`src/rtl/keccak_core_arbiter_pkg.sv`:
```
`default_nettype none
// ============================================================================
//  Module   : keccak_core_arbiter_pkg
//  Purpose  : Shared types and constants for the Keccak core arbiter slice:
//             hash mode encoding, sponge rates, arbiter FSM states and the
//             grant-index width helper.
//  Ports    : none (package)
//  Revision : 1.0  initial release
// ============================================================================
package keccak_core_arbiter_pkg;

   typedef enum logic [1:0] {
      SHA3_256 = 2'd0,
      SHA3_512 = 2'd1,
      SHAKE128 = 2'd2,
      SHAKE256 = 2'd3
   } mode_t;

   // Sponge rates in bytes for each mode
   localparam int RATE_SHA3_256 = 136;
   localparam int RATE_SHA3_512 = 72;
   localparam int RATE_SHAKE128 = 168;
   localparam int RATE_SHAKE256 = 136;

   typedef enum logic [2:0] {
      ST_IDLE    = 3'd0,
      ST_GRANT   = 3'd1,
      ST_ABSORB  = 3'd2,
      ST_SQUEEZE = 3'd3,
      ST_RELEASE = 3'd4
   } state_t;

   // Grant index width; a single requester still needs a 1-bit index
   function automatic int idw(input int n);
      return (n > 1) ? $clog2(n) : 1;
   endfunction

   function automatic int rate_bytes(input mode_t m);
      case (m)
         SHA3_256: return RATE_SHA3_256;
         SHA3_512: return RATE_SHA3_512;
         SHAKE128: return RATE_SHAKE128;
         default:  return RATE_SHAKE256;
      endcase
   endfunction

endpackage
`default_nettype wire

```
`src/rtl/keccak_core_arbiter_if.sv`:
```
`default_nettype none
// ============================================================================
//  Module   : keccak_core_arbiter_if
//  Purpose  : Arbiter <-> Keccak core link: start/config, absorb stream into
//             the core and squeeze stream out of it.
//  Ports    : start, mode, outlen         config (arbiter -> core)
//             in_valid/in_data/in_last    absorb beat (arbiter -> core)
//             in_ready                    absorb accept (core -> arbiter)
//             out_valid/out_data          squeeze word (core -> arbiter)
//             out_ready                   squeeze accept (arbiter -> core)
//             modport master = arbiter side, slave = core side
//  Revision : 1.0  initial release
// ============================================================================
interface keccak_core_arbiter_if
   import keccak_core_arbiter_pkg::*;
#(
   parameter int W    = 64,
   parameter int LENW = 16
);
   logic            start;
   mode_t           mode;
   logic [LENW-1:0] outlen;
   logic            in_valid;
   logic [W-1:0]    in_data;
   logic            in_last;
   logic            in_ready;
   logic            out_valid;
   logic [W-1:0]    out_data;
   logic            out_ready;

   modport master (
      output start, mode, outlen, in_valid, in_data, in_last, out_ready,
      input  in_ready, out_valid, out_data
   );

   modport slave (
      input  start, mode, outlen, in_valid, in_data, in_last, out_ready,
      output in_ready, out_valid, out_data
   );
endinterface
`default_nettype wire

```
`src/rtl/keccak_core_arbiter_rr_arbiter.sv`:
```
`default_nettype none
// ============================================================================
//  Module   : keccak_core_arbiter_rr_arbiter
//  Purpose  : Combinational round-robin pick: first set request bit at or
//             after the pointer, wrapping at NUM_REQ.
//  Ports    : req_i  request vector      ptr_i  search start index
//             gnt_o  one-hot winner      idx_o  winner index
//  Revision : 1.0  initial release
// ============================================================================
module keccak_core_arbiter_rr_arbiter
   import keccak_core_arbiter_pkg::*;
#(
   parameter  int NUM_REQ = 3,
   localparam int IDW     = idw(NUM_REQ)
) (
   input  logic [NUM_REQ-1:0] req_i,
   input  logic [IDW-1:0]     ptr_i,
   output logic [NUM_REQ-1:0] gnt_o,
   output logic [IDW-1:0]     idx_o
);

   logic         found;
   logic [IDW:0] slot;   // one spare bit so ptr+k cannot overflow before wrap

   always_comb begin
      gnt_o = '0;
      idx_o = '0;
      found = 1'b0;
      slot  = '0;
      for (int k = 0; k < NUM_REQ; k++) begin
         slot = {1'b0, ptr_i} + (IDW+1)'(k);
         if (slot >= (IDW+1)'(NUM_REQ)) begin
            slot = slot - (IDW+1)'(NUM_REQ);
         end
         if (!found && req_i[slot[IDW-1:0]]) begin
            found                  = 1'b1;
            gnt_o[slot[IDW-1:0]]   = 1'b1;
            idx_o                  = slot[IDW-1:0];
         end
      end
   end

endmodule
`default_nettype wire

```
`src/rtl/keccak_core_arbiter.sv`:
```
`default_nettype none
// ============================================================================
//  Module   : keccak_core_arbiter
//  Purpose  : Shares one Keccak/SHAKE core among NUM_REQ requesters. A grant
//             covers one whole message (config, absorb, squeeze of OUTLEN
//             words); owners are picked round-robin.
//  Ports    : clk, rst (sync, active low)
//             req_valid_i/req_data_i/req_last_i/req_mode_i/req_outlen_i,
//             req_ready_o                       requester absorb side
//             rsp_valid_o/rsp_data_o/rsp_last_o, rsp_ready_i
//                                               requester squeeze side
//             core (master modport)             link to the Keccak core
//             busy_o, grant_id_o, err_o         status
//  Revision : 1.0  initial release
// ============================================================================
module keccak_core_arbiter
   import keccak_core_arbiter_pkg::*;
#(
   parameter  int NUM_REQ = 3,
   parameter  int W       = 64,
   parameter  int LENW    = 16,
   localparam int IDW     = idw(NUM_REQ)
) (
   input  logic                     clk,
   input  logic                     rst,
   input  logic [NUM_REQ-1:0]       req_valid_i,
   input  logic [NUM_REQ*W-1:0]     req_data_i,
   input  logic [NUM_REQ-1:0]       req_last_i,
   input  logic [NUM_REQ*2-1:0]     req_mode_i,
   input  logic [NUM_REQ*LENW-1:0]  req_outlen_i,
   output logic [NUM_REQ-1:0]       req_ready_o,
   output logic [NUM_REQ-1:0]       rsp_valid_o,
   output logic [W-1:0]             rsp_data_o,
   output logic                     rsp_last_o,
   input  logic [NUM_REQ-1:0]       rsp_ready_i,
   keccak_core_arbiter_if.master    core,
   output logic                     busy_o,
   output logic [IDW-1:0]           grant_id_o,
   output logic                     err_o
);

   state_t          state_q;
   logic [IDW-1:0]  id_q;
   logic [IDW-1:0]  rr_q;
   mode_t           mode_q;
   logic [LENW-1:0] outlen_q;
   logic [LENW-1:0] cnt_q;
   logic            start_q;
   logic            busy_q;
   logic            err_q;

   logic [NUM_REQ-1:0] w_gnt;
   logic [IDW-1:0]     w_win;
   logic               w_any;

   logic [W-1:0]    w_req_data   [NUM_REQ];
   logic [1:0]      w_req_mode   [NUM_REQ];
   logic [LENW-1:0] w_req_outlen [NUM_REQ];

   logic         w_in_valid;
   logic [W-1:0] w_in_data;
   logic         w_in_last;
   logic         w_out_ready;
   logic         w_in_fire;
   logic         w_out_fire;

   // Unpack flat per-requester buses into slot arrays
   for (genvar i = 0; i < NUM_REQ; i++) begin : g_slot
      assign w_req_data[i]   = req_data_i[i*W +: W];
      assign w_req_mode[i]   = req_mode_i[i*2 +: 2];
      assign w_req_outlen[i] = req_outlen_i[i*LENW +: LENW];
   end

   keccak_core_arbiter_rr_arbiter #(
      .NUM_REQ (NUM_REQ)
   ) u_rr (
      .req_i  (req_valid_i),
      .ptr_i  (rr_q),
      .gnt_o  (w_gnt),
      .idx_o  (w_win)
   );

   assign w_any = |w_gnt;

   // Owner pass-through; everything is forced low outside its phase so
   // non-owners and idle cycles never see a handshake.
   always_comb begin
      req_ready_o = '0;
      rsp_valid_o = '0;
      rsp_data_o  = '0;
      rsp_last_o  = 1'b0;
      w_in_valid  = 1'b0;
      w_in_data   = '0;
      w_in_last   = 1'b0;
      w_out_ready = 1'b0;
      case (state_q)
         ST_ABSORB: begin
            w_in_valid         = req_valid_i[id_q];
            w_in_data          = w_req_data[id_q];
            w_in_last          = req_last_i[id_q];
            req_ready_o[id_q]  = core.in_ready;
         end
         ST_SQUEEZE: begin
            rsp_valid_o[id_q]  = core.out_valid;
            rsp_data_o         = core.out_data;
            rsp_last_o         = (cnt_q == LENW'(1));
            w_out_ready        = rsp_ready_i[id_q];
         end
         default: ;
      endcase
   end

   assign w_in_fire  = w_in_valid & core.in_ready;
   assign w_out_fire = w_out_ready & core.out_valid;

   assign core.start     = start_q;
   assign core.mode      = mode_q;
   assign core.outlen    = outlen_q;
   assign core.in_valid  = w_in_valid;
   assign core.in_data   = w_in_data;
   assign core.in_last   = w_in_last;
   assign core.out_ready = w_out_ready;

   assign busy_o     = busy_q;
   assign grant_id_o = id_q;
   assign err_o      = err_q;

   always_ff @(posedge clk) begin
      if (!rst) begin
         state_q  <= ST_IDLE;
         id_q     <= '0;
         rr_q     <= '0;
         mode_q   <= SHA3_256;
         outlen_q <= '0;
         cnt_q    <= '0;
         start_q  <= 1'b0;
         busy_q   <= 1'b0;
         err_q    <= 1'b0;
      end else begin
         case (state_q)
            ST_IDLE: begin
               if (w_any) begin
                  // Config is captured here so it is already stable on the
                  // core port during the start pulse.
                  id_q     <= w_win;
                  mode_q   <= mode_t'(w_req_mode[w_win]);
                  outlen_q <= (w_req_outlen[w_win] == '0) ? LENW'(1)
                                                          : w_req_outlen[w_win];
                  start_q  <= 1'b1;
                  busy_q   <= 1'b1;
                  state_q  <= ST_GRANT;
               end
            end
            ST_GRANT: begin
               start_q <= 1'b0;
               cnt_q   <= outlen_q;
               state_q <= ST_ABSORB;
            end
            ST_ABSORB: begin
               if (w_in_fire && w_in_last) begin
                  state_q <= ST_SQUEEZE;
               end
            end
            ST_SQUEEZE: begin
               if (w_out_fire) begin
                  cnt_q <= cnt_q - LENW'(1);
                  if (cnt_q == LENW'(1)) begin
                     state_q <= ST_RELEASE;
                  end
               end
            end
            ST_RELEASE: begin
               rr_q    <= (id_q == IDW'(NUM_REQ-1)) ? '0 : id_q + IDW'(1);
               busy_q  <= 1'b0;
               state_q <= ST_IDLE;
            end
            default: begin
               state_q <= ST_IDLE;
            end
         endcase
         // The core link carries no end-of-data flag, so nothing can raise
         // the sticky error; it only holds its reset value.
         err_q <= err_q;
      end
   end

endmodule
`default_nettype wire

```
`src/flat_wrapper.sv`:
```
// flat-port wrapper written by rule: the top's interface ports become plain ports
module keccak_core_arbiter_flat import keccak_core_arbiter_pkg::*;
#(
   parameter  int NUM_REQ = 3,
   parameter  int W       = 64,
   parameter  int LENW    = 16,
   localparam int IDW     = idw(NUM_REQ)
)
  (clk, rst, req_valid_i, req_data_i, req_last_i, req_mode_i, req_outlen_i, req_ready_o, rsp_valid_o, rsp_data_o, rsp_last_o, rsp_ready_i, busy_o, grant_id_o, err_o, core_start, core_mode, core_outlen, core_in_valid, core_in_data, core_in_last, core_out_ready, core_in_ready, core_out_valid, core_out_data);
  keccak_core_arbiter_if #(.W(W), .LENW(LENW)) core_i ();
  input  logic clk;
  input  logic rst;
  input  logic [NUM_REQ-1:0] req_valid_i;
  input  logic [NUM_REQ*W-1:0] req_data_i;
  input  logic [NUM_REQ-1:0] req_last_i;
  input  logic [NUM_REQ*2-1:0] req_mode_i;
  input  logic [NUM_REQ*LENW-1:0] req_outlen_i;
  output logic [NUM_REQ-1:0] req_ready_o;
  output logic [NUM_REQ-1:0] rsp_valid_o;
  output logic [W-1:0] rsp_data_o;
  output logic rsp_last_o;
  input  logic [NUM_REQ-1:0] rsp_ready_i;
  output logic busy_o;
  output logic [IDW-1:0] grant_id_o;
  output logic err_o;
  output wire logic [$bits(core_i.start)-1:0] core_start;
  output wire logic [$bits(core_i.mode)-1:0] core_mode;
  output wire logic [$bits(core_i.outlen)-1:0] core_outlen;
  output wire logic [$bits(core_i.in_valid)-1:0] core_in_valid;
  output wire logic [$bits(core_i.in_data)-1:0] core_in_data;
  output wire logic [$bits(core_i.in_last)-1:0] core_in_last;
  output wire logic [$bits(core_i.out_ready)-1:0] core_out_ready;
  input wire logic [$bits(core_i.in_ready)-1:0] core_in_ready;
  input wire logic [$bits(core_i.out_valid)-1:0] core_out_valid;
  input wire logic [$bits(core_i.out_data)-1:0] core_out_data;
  assign core_start = core_i.start;
  assign core_mode = core_i.mode;
  assign core_outlen = core_i.outlen;
  assign core_in_valid = core_i.in_valid;
  assign core_in_data = core_i.in_data;
  assign core_in_last = core_i.in_last;
  assign core_out_ready = core_i.out_ready;
  assign core_i.in_ready = core_in_ready;
  assign core_i.out_valid = core_out_valid;
  assign core_i.out_data = core_out_data;
  keccak_core_arbiter #(.NUM_REQ(NUM_REQ), .W(W), .LENW(LENW)) u_core (.clk(clk), .rst(rst), .req_valid_i(req_valid_i), .req_data_i(req_data_i), .req_last_i(req_last_i), .req_mode_i(req_mode_i), .req_outlen_i(req_outlen_i), .req_ready_o(req_ready_o), .rsp_valid_o(rsp_valid_o), .rsp_data_o(rsp_data_o), .rsp_last_o(rsp_last_o), .rsp_ready_i(rsp_ready_i), .core(core_i), .busy_o(busy_o), .grant_id_o(grant_id_o), .err_o(err_o));
endmodule
```
`config.mk`:
```
export PLATFORM = ihp-sg13g2
export DESIGN_NAME = keccak_core_arbiter_flat
export DESIGN_NICKNAME = d
export VERILOG_FILES = /design/src/rtl/keccak_core_arbiter_pkg.sv /design/src/rtl/keccak_core_arbiter_if.sv /design/src/rtl/keccak_core_arbiter_rr_arbiter.sv /design/src/rtl/keccak_core_arbiter.sv /design/src/flat_wrapper.sv
export SDC_FILE = /design/constraint.sdc
export NUM_CORES = 1
export LEC_CHECK = 0
export ABC_AREA = 1
export BUFFER_PORTS_ARGS = -buffer_cell sg13g2_buf_2
export CORE_ASPECT_RATIO = 0.6
export CORE_MARGIN = 20
export CORE_UTILIZATION = 28
export DETAILED_ROUTE_END_ITERATION = 12
export PLACE_DENSITY = 0.59
export SYNTH_ARGS = -nofsm -noshare
export SYNTH_HDL_FRONTEND = slang
export SYNTH_SLANG_ARGS = --single-unit
```
`constraint.sdc`:
```
create_clock -name clk -period 1.4 [get_ports clk]
set_input_delay 0.35 -clock clk [delete_from_list [all_inputs] [get_ports clk]]
set_output_delay 0.35 -clock clk [all_outputs]
set_load 0.05 [all_outputs]
```
==> impl_results.md, run 1 <==
* Initial antenna violation count at 0
* Post-synthesis xor/xnor area fraction at 0.5242%
* Fin crit period at 1.641 ns
* Initial DRC count at 619
* Post-synthesis compound-gate area fraction at 27.10%
* Number of synthesis warnings at 1
* Boundary pin count at 484
* Worst-Margin Slew at 0.2845 ns
* Horiz. Die Dim at 262.4 um
* Initial DRT Pass Iterations at 5
* Die height at 173.4 um
* Total GRT Usage at 13.29%
* RSZ-0062 raised after global routing: yes
* Period utilization at 117.2%
* Antenna-violating nets left at 0
* Skew final at 0.004418 ns
* Final Hold Violating Endpoints at 0
* HP Class: reg2reg
* Initial Utilization at 29.09%
* CP required at 1.46 ns
* H-tree depth at 3
* Clock-pin slew on the worst setup and hold paths at 0.03 ns
* Max-fanout violation count at 0
* IO Port Bufs at 482
* Clock Path Buffers at 2
* Grt ovf at 0
* Placed Instances at 1377
* Leakage at 805.5 nW
* Synth top area share at 25.36%
* Fill count at 1324
* CP peak stage delay at 0.25 ns
* WHS at 0.3159 ns
* Register area share after synthesis at 25.36%
* Crit path buffers/inverters at 3
* Vias per inst at 5.655
* Vias in the first global route at 8159
* Largest cells by area after synthesis: dfrbpq_1 25%, a21oi_1 11%, nand2_1 10%
* Max frequency at 609.3 MHz
* Remaining routing DRC violations at 0
* Well Taps at 0
* Cells after Synth at 734
* Simple-gate share of the synthesized area at 35.49%
* Seq cells post-synth at 43
* Total Wirelength at 50.25 mm
* Placer Congestion at 0.6434
* Area growth, synth to finish at 141.6%
* First-pass GRT wire length at 66.90 mm
* Clock latency on the worst-skew pair at 0.18 ns
* Worst Path Max Fanout at 7
* MaxCap Viol Count at 0
* Final Non-Filler Cells at 1474
* TritonCTS clock tree: done
* Core ar. at 28560 um^2
* Arr. time, crit path at 1.70 ns
* Slowest CP cell: dfrbpq_2
* Detail Placement HPWL at 39.50 mm
* Critical Path, Cell by Cell: xnor2_1 -> nand2_1 -> nand2_2 -> nor2_2 -> nand3_1 -> buf_2 -> buf_1 -> buf_1 -> nand3_1 -> nand3_1 -> nand2_2 -> nor2_1 -> nand2_1 -> nor2_2 -> nand2_2 -> a21oi_2
* CTS root buf: buf_8
* Failing checks: negative setup slack
* Antenna Cells at 0
* Fraction of layout cells with a size suffix above 1 at 62.55%
* Yosys top cell by area: dfrbpq_1
* Mapped cell area at 8310 um^2
* Pin count of the biggest net entering global routing at 9
* Multiplexer area fraction after synthesis at 0%
* Fin. max-slew vios at 0
* Main combinational cell family by area after synthesis: simple AND/OR/NAND/NOR gates
* Total power per unit cell area at 679.9 nW/um^2
* Status: complete, but fails checks
* Critical path capture point type: register
* DR vias at 8335
* CP top delay family: simple AND/OR/NAND/NOR gates
* Final setup fails at 153
* Final #Nets at 1794
* WL/cell at 34.09 um
* CP Launch Type: register
* Reg-to-reg slack, setup at -0.24 ns
* Commonest cells after routing, fill and taps aside: 381 x buf_2, 206 x buf_8, 125 x buf_1
* CTS sink count at 43
* # rows at 34
* Worst slew margin at 88.65%
* Most common cell after layout, fill and taps aside: buf_2
* Final worst slack at -0.2413 ns
* CTS buffer count at 9
* Synthesized area per cell at 11.32 um^2
* Area of the die at 45510 um^2
* Peak supply drop at 0.02062 V
* Netlist cell types at 33
* Critical path type: reg2reg
## final cells by class
class	count	area (um^2)	share of cell area [%]
Tie cell	44	319.3	1.591
Clock buffer	9	212.3	1.057
Multi-Input combinational cell	567	6218	30.97
Sequential cell	43	2123	10.57
Clock inverter	5	27.22	0.1356
Timing Repair Buffer	746	10740	53.52
Inverter	60	431.8	2.151
## through the flow
step           power, W  area (um^2)  setup WS (ns)  TNS, ns  utilization, %
2_1_floorplan  0.006591         9179        -0.1261   -5.249               -
4_1_cts         0.01214        18440        -0.1695   -1.091           64.57
5_1_grt         0.01422        20080        -0.3637   -17.46           70.29
3_5_place_dp   0.009271        14710        -0.3521   -3.119           51.50
3_3_place_gp   0.009264        14710        -0.2821   -2.422           51.50
6_report        0.01365        20080        -0.2413   -6.302           70.29
## worst reg2reg max path: cells and delay by family (launching register included)
family / cells / stage delay (ns)
flip-flops: 1 / 0.25
AND/OR/NAND/NOR: 11 / 0.75
buffers and inverters: 3 / 0.26
AO/OA/AOI/OAI: 1 / 0.05
XOR/XNOR: 1 / 0.20
## registers in the layout, summed over array words and instances (netlist names)
name and count:
u_core.cnt_q 16, u_core.core.outlen 16, u_core.state_q 3, u_core.core.mode 2
u_core.grant_id_o 2, u_core.rr_q 2, u_core.busy_o 1, u_core.core.start 1
## power by group
part | switching, W | total, W | internal, W
combinational | 0.00512 | 0.0101 | 0.00503
sequential | 0.000330 | 0.00266 | 0.00233
clock | 0.000359 | 0.000842 | 0.000483
## cells in the mapped netlist
library cell,instances
and2_1,1
a22oi_1,58
tiehi,1
nand2_2,16
a21oi_2,2
nor3_1,13
buf_2,2
xor2_1,2
nor2b_1,78
inv_8,1
o21ai_1,40
xnor2_1,1
buf_8,8
nor2_2,10
nor2b_2,2
nand2_1,118
nand3b_1,5
nor2_1,34
inv_2,3
buf_4,2
or2_1,1
a21o_1,6
nand4_1,1
buf_1,50
nand2b_1,10
dfrbpq_1,43
nand2b_2,9
inv_1,56
nor4_1,4
a221oi_1,17
a21oi_1,100
tielo,1
nand3_1,39
## path summary, 6_finish.rpt
| check | startpoint | depth (start not counted) | endpoint |
|---|---|---|---|
| worst max register to register | u_core.rr_q[1]$_SDFFE_PN0P_ | 16 | u_core.core.outlen[0]$_SDFFE_PN0P_ |
| worst min-delay path | u_core.cnt_q[15]$_SDFFE_PN0P_ | 2 | u_core.cnt_q[15]$_SDFFE_PN0P_ |
| worst max-delay path | u_core.rr_q[1]$_SDFFE_PN0P_ | 16 | u_core.core.outlen[0]$_SDFFE_PN0P_ |
| worst min register to register | u_core.cnt_q[15]$_SDFFE_PN0P_ | 2 | u_core.cnt_q[15]$_SDFFE_PN0P_ |
## metal layers
layer,global-route usage (%),up-vias,wire [um]
Metal5,0.04525,-,79
Metal4,0.5772,4,2986
Metal3,20.77,383,20490
Metal2,33.14,3979,26680
Metal1,-,3969,-
## logic make-up after synthesis
| family | after synthesis |
|---|---|
| compound gates | 223 |
| xor+xnor | 3 |
| buf+inv | 122 |
| flops | 43 |
| other cells | 2 |
| simple gates | 341 |
## repair_timing
item,in CTS,in global routing
resized for setup,431,202
endpoints found under the hold margin,0,0
pin swaps,60,98
hold buffers,0,0
setup buffers,70,37
endpoints found under the setup margin,160,179
Power figures use the tool's default switching activity.
==> run 2, diff against run 1 <==
- CORE_UTILIZATION: 28 -> 37
- PLACE_DENSITY: 0.59 -> 0.76
- SETUP_SLACK_MARGIN: not set -> 0.15
==> run 2 against run 1 <==
The flow now stops in global routing (5_1_grt); area after synthesis stayed put; synthesized cell count stayed put.
==> impl_results.md, run 2 <==
* Hold Buf Count CTS at 0 (unchanged)
* Detail Placement HPWL at 36.71 mm (-7.0%)
* Placer Congestion at 0.6406 (-0.44%)
* Netlist cell types at 33 (unchanged)
* CTS root buf: buf_8
* Synthesized area per cell at 11.32 um^2 (unchanged)
* Pin count of the biggest net entering global routing at 9
* Most frequent cell after synthesis: nand2_1
* Last stage reached: global routing (5_1_grt)
* Log Error: [ERROR DPL-0033] detailed placement checks failed during check placement.
* # rows at 30 (-12%)
* Die height at 156.1 um (-10%)
* Placed Instances at 1371 (-0.44%)
* Initial antenna violation count at 0
* IO Port Bufs at 482 (unchanged)
* Clock Path Buffers at 2 (unchanged)
* CTS buffer count at 9 (unchanged)
* Register area share after synthesis at 25.36% (unchanged)
* Initial Utilization at 37.98% (+8.9 points)
* Yosys top cell by area: dfrbpq_1
* H-tree depth at 3 (unchanged)
* Cells after Synth at 734 (unchanged)
* Status: stopped before the end
* WEP type: register input
* Largest cells by area after synthesis: dfrbpq_1 25%, a21oi_1 11%, nand2_1 10%
* Commonest cells post-synth: 118 x nand2_1, 100 x a21oi_1, 78 x nor2b_1, 58 x a22oi_1, 56 x inv_1
* Horiz. Die Dim at 233.5 um (-11%)
* Mapped cell area at 8310 um^2 (unchanged)
* GRT worst endpoint: u_core.core.outlen[0]$_SDFFE_PN0P_/D
* Seq cells post-synth at 43 (unchanged)
* Post-synth top flop: dfrbpq_1
* CTS sink count at 43 (unchanged)
* Synth top area share at 25.36% (unchanged)
* Number of synthesis warnings at 1 (unchanged)
* Boundary pin count at 484 (unchanged)
==> run 2: repair_timing <==
action / in CTS
resized for setup: 525
endpoints found under the setup margin: 177
cloned: 0
pin swaps: 88
setup buffers: 102
==> run 2: cells by family after synthesis <==
family	synth area share, %
AND/OR/NAND/NOR	35.49
AO/OA/AOI/OAI	27.10
buffers and inverters	11.36
flip-flops	25.36
XOR/XNOR	0.5242
other	0.1747
==> run 2: per-stage QoR <==
step	utilization [%]	setup slack, ns	cell area, um^2
2_1_floorplan	-	-0.05211	10010
3_3_place_gp	67.63	-0.2371	14800
3_5_place_dp	67.66	-0.2805	14810
4_1_cts	90.72	-0.1520	19850
==> run 3, diff against run 2 <==
- CORE_ASPECT_RATIO: 0.6 -> not set
- CORE_UTILIZATION: 37 -> 25
- PLACE_DENSITY: 0.76 -> not set
- PLACE_DENSITY_LB_ADDON: not set -> 0.15
- SETUP_SLACK_MARGIN: 0.15 -> not set
- clock period: 1.4 -> 1.82 ns (I/O delays scaled with it)
==> run 3 against run 2 <==
The flow now finishes without violations.
==> impl_results.md, run 3 (synthesized netlist as in run 1, its figures left out) <==
* CP peak stage delay at 0.23 ns
* Horiz. Die Dim at 222.3 um (-4.8%)
* Total power per unit cell area at 516.5 nW/um^2
* Remaining routing DRC violations at 0
* Max-fanout violation count at 0
* Most common cell after layout, fill and taps aside: buf_2
* Grt ovf at 0
* Max frequency at 581.4 MHz
* Critical path type: reg2out
* Antenna-violating nets left at 0
* Worst Reg-to-Reg Cells at 15
* Area of the die at 49420 um^2
* Initial antenna violation count at 0
* Status: finished, final reports clean
* Final worst slack at 0.1001 ns
* Worst slew margin at 87.05%
* Comb pwr share at 63.0%
* Most used cell, CP: buf_2
* IO Port Bufs at 482 (unchanged)
* Vias per inst at 5.373
* Boundary pin count at 484 (unchanged)
* Total Wirelength at 41.81 mm
* Period utilization at 94.50%
* Internal at 0.003664 W
* Sequential cell area at 2107 um^2
* Multi-input gate area at 5372 um^2
* DR vias at 7162
* Reg-to-Reg Start: u_core.rr_q[0]$_SDFFE_PN0P_
* Initial DRC count at 428
* Worst r2r dst: u_core.core.outlen[0]$_SDFFE_PN0P_
* Area growth, synth to finish at 67.45%
* CP Launch Type: register
* Reg-to-reg slack, setup at 0.18 ns
* MaxCap Viol Count at 0
* Clock latency on the worst-skew pair at 0.17 ns
* Clock Path Buffers at 2 (unchanged)
* Final #Nets at 1653
* Antenna Cells at 0
* Detail Placement HPWL at 37.68 mm (+2.6%)
* Worst-Margin Slew at 0.3248 ns
* CP required at 1.36 ns
* H-tree depth at 3 (unchanged)
* Commonest cells after routing, fill and taps aside: 503 x buf_2, 118 x nand2_1, 83 x buf_1
* CTS buffer count at 9 (unchanged)
* Metal4 WL at 1.449 mm
* Arr. time, crit path at 1.26 ns
* Pin count of the biggest net entering global routing at 9
* HP Start: u_core.cnt_q[15]$_SDFFE_PN0P_
* Cell depth of the worst hold path at 2
* Placer Congestion at 0.6167 (-3.7%)
* Final setup fails at 0
* Slowest CP cell: dfrbpq_1
* Placement Setup Slack at -0.008811 ns (+0.2717 ns)
* Core ar. at 32320 um^2
* Routed Metal2 length at 19.89 mm
* RSZ-0062 raised after global routing: no
* Worst Path Max Fanout at 8
* WL/cell at 31.36 um
* P_sw at 0.003521 W
* Initial Utilization at 25.71% (-12 points)
* Fraction of layout cells with a size suffix above 1 at 45.09%
* Peak supply drop at 0.007418 V
* Die height at 222.3 um (+42%)
* Vias in the first global route at 7037
* Fin. max-slew vios at 0
* HP Class: reg2reg
* # rows at 47 (+57%)
* Switching part of the total at 48.99%
* CTS root buf: buf_8
* Sequential share of power at 28.2%
* CTS sink count at 43 (unchanged)
* Skew final at 0.003085 ns
* First-pass GRT wire length at 56.94 mm
* Leakage at 1212 nW
* Wire length on Metal3 at 20.47 mm
* Fin crit period at 1.720 ns
* Clock share of power at 8.8%
* Well Taps at 0
* Total power at 0.007186 W
* Critical path capture point type: output pin
* Total GRT Usage at 10.56%
* Clock-pin slew on the worst setup and hold paths at 0.03 ns
* Critical Path, Cell by Cell: nor2_1 -> buf_8 -> buf_1 -> buf_2 -> a22oi_1 -> a21oi_2 -> buf_2
* Initial DRT Pass Iterations at 4
* Fill count at 2207
* Hold endpoint: u_core.cnt_q[15]$_SDFFE_PN0P_
* Final Hold Violating Endpoints at 0
* TritonCTS clock tree: done
-- run 3: layout make-up --
| cell class | instances | share of cell area, % |
|---|---|---|
| Clock buffer | 9 | 1.526 |
| Clock inverter | 5 | 0.1956 |
| Inverter | 60 | 2.543 |
| Multi-Input combinational cell | 567 | 38.61 |
| Sequential cell | 43 | 15.14 |
| Tie cell | 44 | 2.295 |
| Timing Repair Buffer | 605 | 39.69 |
-- run 3: worst max path at each step --
stage                                      startpoint                            endpoint  slack [ns]  cells past startpoint
floorplan              u_core.state_q[0]$_SDFFE_PN0P_                      rsp_valid_o[0]       -0.07                      9
global placement                       req_valid_i[1]  u_core.core.outlen[0]$_SDFFE_PN0P_        0.04                     17
detailed placement                     req_valid_i[1]  u_core.core.outlen[0]$_SDFFE_PN0P_      -0.009                     17
CTS                    u_core.state_q[0]$_SDFFE_PN0P_                      rsp_data_o[55]       0.005                      9
global route        u_core.grant_id_o[0]$_SDFFE_PN0P_                     core_in_data[8]       0.001                      7
finish              u_core.grant_id_o[0]$_SDFFE_PN0P_                    core_in_data[43]        0.10                      7
-- run 3: power by group through the flow --
| stage | registers, W | logic [W] | clock network, W |
|---|---|---|---|
| 6_report | 0.00202 | 0.00453 | 0.000632 |
| 3_3_place_gp | 0.00205 | 0.00450 | 0 |
| 2_1_floorplan | 0.00228 | 0.00260 | 0 |
| 3_5_place_dp | 0.00205 | 0.00449 | 0 |
| 5_1_grt | 0.00208 | 0.00487 | 0.000683 |
| 4_1_cts | 0.00204 | 0.00451 | 0.000646 |
-- run 3: metrics by stage --
step	setup TNS [ns]	hold slack, ns	cell area, um^2	instances	util (%)
after global placement	0	0.3017	13610	1317	42.10
final	0	0.3078	13910	1333	43.05
after detailed placement	-0.008811	0.3022	13610	1317	42.10
after floorplan	-0.2857	0.2768	8724	776	-
after CTS	0	0.3102	13850	1331	42.85
after global routing	0	0.3335	13910	1333	43.05
-- run 3: repair_timing --
| item | in CTS | in global routing |
|---|---|---|
| resized for setup | 1 | 15 |
| pin swaps | 0 | 2 |
| gates cloned | 0 | 0 |
| hold buffers | 0 | 0 |
| setup endpoints to repair | 17 | 111 |
| setup buffers | 0 | 2 |
-- run 3: worst max-delay path, delay by kind of cell (launching register included) --
kind            cells  cell delay, ns
buf+inv             4            0.55
simple gates        1            0.11
flops               1            0.23
compound gates      2            0.20
-- run 3: per-layer routing --
metal | vias up | track usage, % | part of all wire, %
Metal4 | 0 | 0.02695 | 3.5
Metal3 | 183 | 18.01 | 49
Metal2 | 3308 | 24.91 | 48
Metal5 | - | 0 | 0
Metal1 | 3671 | - | -
==> run 4, diff against run 3 <==
- ABC_AREA: 1 -> 0
==> run 4 against run 3 <==
Clock-buffer cell count is the same; critical path depth is 1 lower; worst setup slack lost 0.017 ns; highest routed layer is now Metal5.
==> impl_results.md, run 4 <==
* Yosys top cell by area: dfrbpq_1
* Boundary pin count at 484 (unchanged)
* H-tree depth at 3 (unchanged)
* Critical path capture point: core_in_data[14]
* Worst slew margin at 86.95% (-0.097 points)
* Status: finished, final reports clean
* Horiz. Die Dim at 229.2 um (+3.1%)
* Grt ovf at 0 (unchanged)
* Worst r2r dst: u_core.cnt_q[8]$_SDFFE_PN0P_
* Final Hold Violating Endpoints at 0 (unchanged)
* Netlist cell types at 33 (unchanged)
* Remaining routing DRC violations at 0 (unchanged)
* Most frequent cell after synthesis: nor2_1
* CP top delay family: buffers and inverters
* Peak supply drop at 0.005262 V (-29%)
* TritonCTS clock tree: done
* Area of the die at 52530 um^2 (+6.3%)
* Synth top area share at 23.55% (-1.8 points)
* Initial DRC count at 419 (-2.1%)
* Total power per unit cell area at 262.5 nW/um^2 (-49%)
* Comb pwr share at 44.5% (-19 points)
* P_sw at 0.001325 W (-62%)
* Crit path buffers/inverters at 3 (-1)
* Cells after Synth at 724 (-1.4%)
* Placer Congestion at 0.6207 (+0.65%)
* Antenna Cells at 0 (unchanged)
* CTS root buf: buf_8
* Initial Utilization at 25.61% (-0.10 points)
* Clock share of power at 16.7% (+7.9 points)
* Slowest CP cell: dfrbpq_2
* Detail Placement HPWL at 38.86 mm (+3.2%)
* Vias in the first global route at 7280 (+3.5%)
* Fraction of layout cells with a size suffix above 1 at 45.39% (+0.31 points)
* Fin crit period at 1.737 ns (+0.01665 ns)
* Register area share after synthesis at 23.55% (-1.8 points)
* Die height at 229.2 um (+3.1%)
* Largest cells by area after synthesis: dfrbpq_1 24%, mux2_1 15%, a22oi_1 11%
* Worst Reg-to-Reg Cells at 9 (-6)
* Seq cells post-synth at 43 (unchanged)
* Final #Nets at 1622 (-1.9%)
* CTS buffer count at 9 (unchanged)
* CP required at 1.36 ns (about the same)
* CP startpoint: u_core.grant_id_o[0]$_SDFFE_PN0P_
* HP Class: reg2reg
* CP Launch Type: register
* Placement Setup Slack at 0.007227 ns (+0.01604 ns)
* Critical Path, Cell by Cell: buf_2 -> buf_2 -> mux2_1 -> a22oi_1 -> nor2_2 -> buf_2
* Period utilization at 95.42% (+0.92 points)
* CP peak stage delay at 0.24 ns (about the same)
* Number of synthesis warnings at 1 (unchanged)
* Final setup TNS at 0 ns (unchanged)
* Total GRT Usage at 10.30% (-0.27 points)
* Leakage at 1363 nW (+12%)
* Core ar. at 34940 um^2 (+8.1%)
* Synthesized area per cell at 12.36 um^2 (+9.2%)
* Routed Metal2 length at 22.24 mm (+12%)
* Mapped cell area at 8949 um^2 (+7.7%)
* Final worst slack at 0.08340 ns (-0.01665 ns)
* DR vias at 7331 (+2.4%)
* Total Wirelength at 43.48 mm (+4.0%)
* Reg-to-reg slack, setup at 0.22 ns (+0.04 ns)
* Antenna-violating nets left at 0 (unchanged)
* Arr. time, crit path at 1.28 ns (+0.02 ns)
* Reg-to-Reg Start: u_core.grant_id_o[1]$_SDFFE_PN0P_
* Area growth, synth to finish at 59.90%
* Max frequency at 575.8 MHz (-0.96%)
* Worst path depth at 6 (-1)
* Skew final at 0.003266 ns (+0.0001814 ns)
* Worst-Margin Slew at 0.3273 ns (+0.002444 ns)
* Most common cell after layout, fill and taps aside: buf_2
* Internal at 0.002430 W (-34%)
* First-pass GRT wire length at 59.64 mm (+4.8%)
* Post-synth top flop: dfrbpq_1
* MaxCap Viol Count at 0 (unchanged)
* Critical path capture point type: output pin
* Top sig layer: Metal5
* Metal4 WL at 1.421 mm (-1.9%)
* # rows at 49 (+4.3%)
* Switching part of the total at 35.27% (-14 points)
* IO Port Bufs at 482 (unchanged)
* WL/cell at 33.39 um (+6.5%)
* Max-fanout violation count at 0 (unchanged)
* Worst Path Max Fanout at 8 (unchanged)
* Most used cell, CP: buf_2
* Sequential share of power at 38.8% (+11 points)
* CTS sink count at 43 (unchanged)
* Initial DRT Pass Iterations at 5 (+1)
* Critical path type: reg2out
* Post-layout util at 40.95% (-2.1 points)
* Clock Path Buffers at 2 (unchanged)
* Fin. max-slew vios at 0 (unchanged)
* Clock latency on the worst-skew pair at 0.18 ns (about the same)
* Commonest cells after routing, fill and taps aside: 512 x buf_2, 90 x a22oi_1, 83 x buf_1
* Pin count of the biggest net entering global routing at 9 (unchanged)
* Well Taps at 0 (unchanged)
* Initial antenna violation count at 0 (unchanged)
* Clock-pin slew on the worst setup and hold paths at 0.03 ns (about the same)
* Wire length on Metal3 at 19.81 mm (-3.2%)
* Commonest cells post-synth: 99 x nor2_1, 90 x a22oi_1, 74 x mux2_1, 69 x and2_1, 61 x nand2_1
* Fill count at 2319 (+5.1%)
* Vias per inst at 5.631 (+4.8%)
* Final setup fails at 0 (unchanged)
run 4: cell types whose count changed after synthesis, moves of 8 or more:
| cell | before | now |
|---|---|---|
| and2_1 | 1 | 69 |
| inv_1 | 56 | 28 |
| a21o_1 | 6 | 16 |
| nand3_1 | 39 | 2 |
| nand2b_2 | 9 | 1 |
| nor2_2 | 10 | 1 |
| a22oi_1 | 58 | 90 |
| mux2_1 | 0 | 74 |
| nor2_1 | 34 | 99 |
| nand2_1 | 118 | 61 |
| nor2b_1 | 78 | 6 |
| a21oi_1 | 100 | 51 |
| nand2_2 | 16 | 0 |
run 4: worst min path at each step:
stage / startpoint / to / slack, ns / cells past startpoint
2_1_floorplan: u_core.cnt_q[4]$_SDFFE_PN0P_ / u_core.cnt_q[4]$_SDFFE_PN0P_ / 0.28 / 2
3_3_place_gp: u_core.core.mode[0]$_SDFFE_PN0P_ / u_core.core.mode[0]$_SDFFE_PN0P_ / 0.29 / 2
3_5_place_dp: u_core.core.mode[0]$_SDFFE_PN0P_ / u_core.core.mode[0]$_SDFFE_PN0P_ / 0.29 / 2
4_1_cts: u_core.core.mode[0]$_SDFFE_PN0P_ / u_core.core.mode[0]$_SDFFE_PN0P_ / 0.30 / 2
5_1_grt: u_core.core.mode[0]$_SDFFE_PN0P_ / u_core.core.mode[0]$_SDFFE_PN0P_ / 0.32 / 2
6_report: u_core.core.mode[0]$_SDFFE_PN0P_ / u_core.core.mode[0]$_SDFFE_PN0P_ / 0.30 / 2
run 4: timing repair:
item	in CTS	in global routing
resized for setup	2	15
setup buffers	1	1
setup endpoints to repair	11	121
hold buffers	0	0
run 4: area by class of cell:
type,instances,area (um^2),share of cell area [%]
clock buffer,9,212.3,1.484
inverter,29,159.7,1.116
tie,44,319.3,2.232
timing repair buffer,598,5309,37.10
clock inverter,5,27.22,0.1902
multi-input combinational,574,6171,43.13
sequential,43,2110,14.75
run 4: power groups by stage:
stage / registers [W] / logic [W] / clock network (W)
2_1_floorplan: 0.00153 / 0.000968 / 0
3_3_place_gp: 0.00147 / 0.00165 / 0
3_5_place_dp: 0.00147 / 0.00165 / 0
4_1_cts: 0.00146 / 0.00166 / 0.000647
5_1_grt: 0.00147 / 0.00179 / 0.000686
6_report: 0.00146 / 0.00167 / 0.000628
run 4: kinds of logic after synthesis:
group,share of synthesized area (%)
AO/OA/AOI/OAI,24.24
buffers and inverters,9.655
multiplexers,15.01
AND/OR/NAND/NOR,27.38
flip-flops,23.55
other,0.1623
run 4: per-layer routing:
layer,GRT usage [%],vias to the layer above
Metal2,25.30,3473
Metal5,0,-
Metal3,16.46,170
Metal1,-,3684
Metal4,0.3866,4
run 4: per-stage QoR:
stage | power [W] | instances | hold slack (ns) | area (um^2)
finish | 0.003756 | 1302 | 0.2976 | 14310
detailed placement | 0.003125 | 1286 | 0.2943 | 14020
CTS | 0.003767 | 1301 | 0.3024 | 14270
floorplan | 0.002495 | 766 | 0.2824 | 9453
global route | 0.003949 | 1302 | 0.3231 | 14310
global placement | 0.003122 | 1286 | 0.2882 | 14020
run 4: worst reg2reg max path, stage by stage (launching register included):
cell and delay [ns]:
dfrbpq_2 0.23, nor2b_2 0.19, buf_1 0.11, buf_1 0.07, a22oi_1 0.10, or2_1 0.17
a21oi_2 0.19, buf_2 0.19, o21ai_1 0.07, a221oi_1 0.15
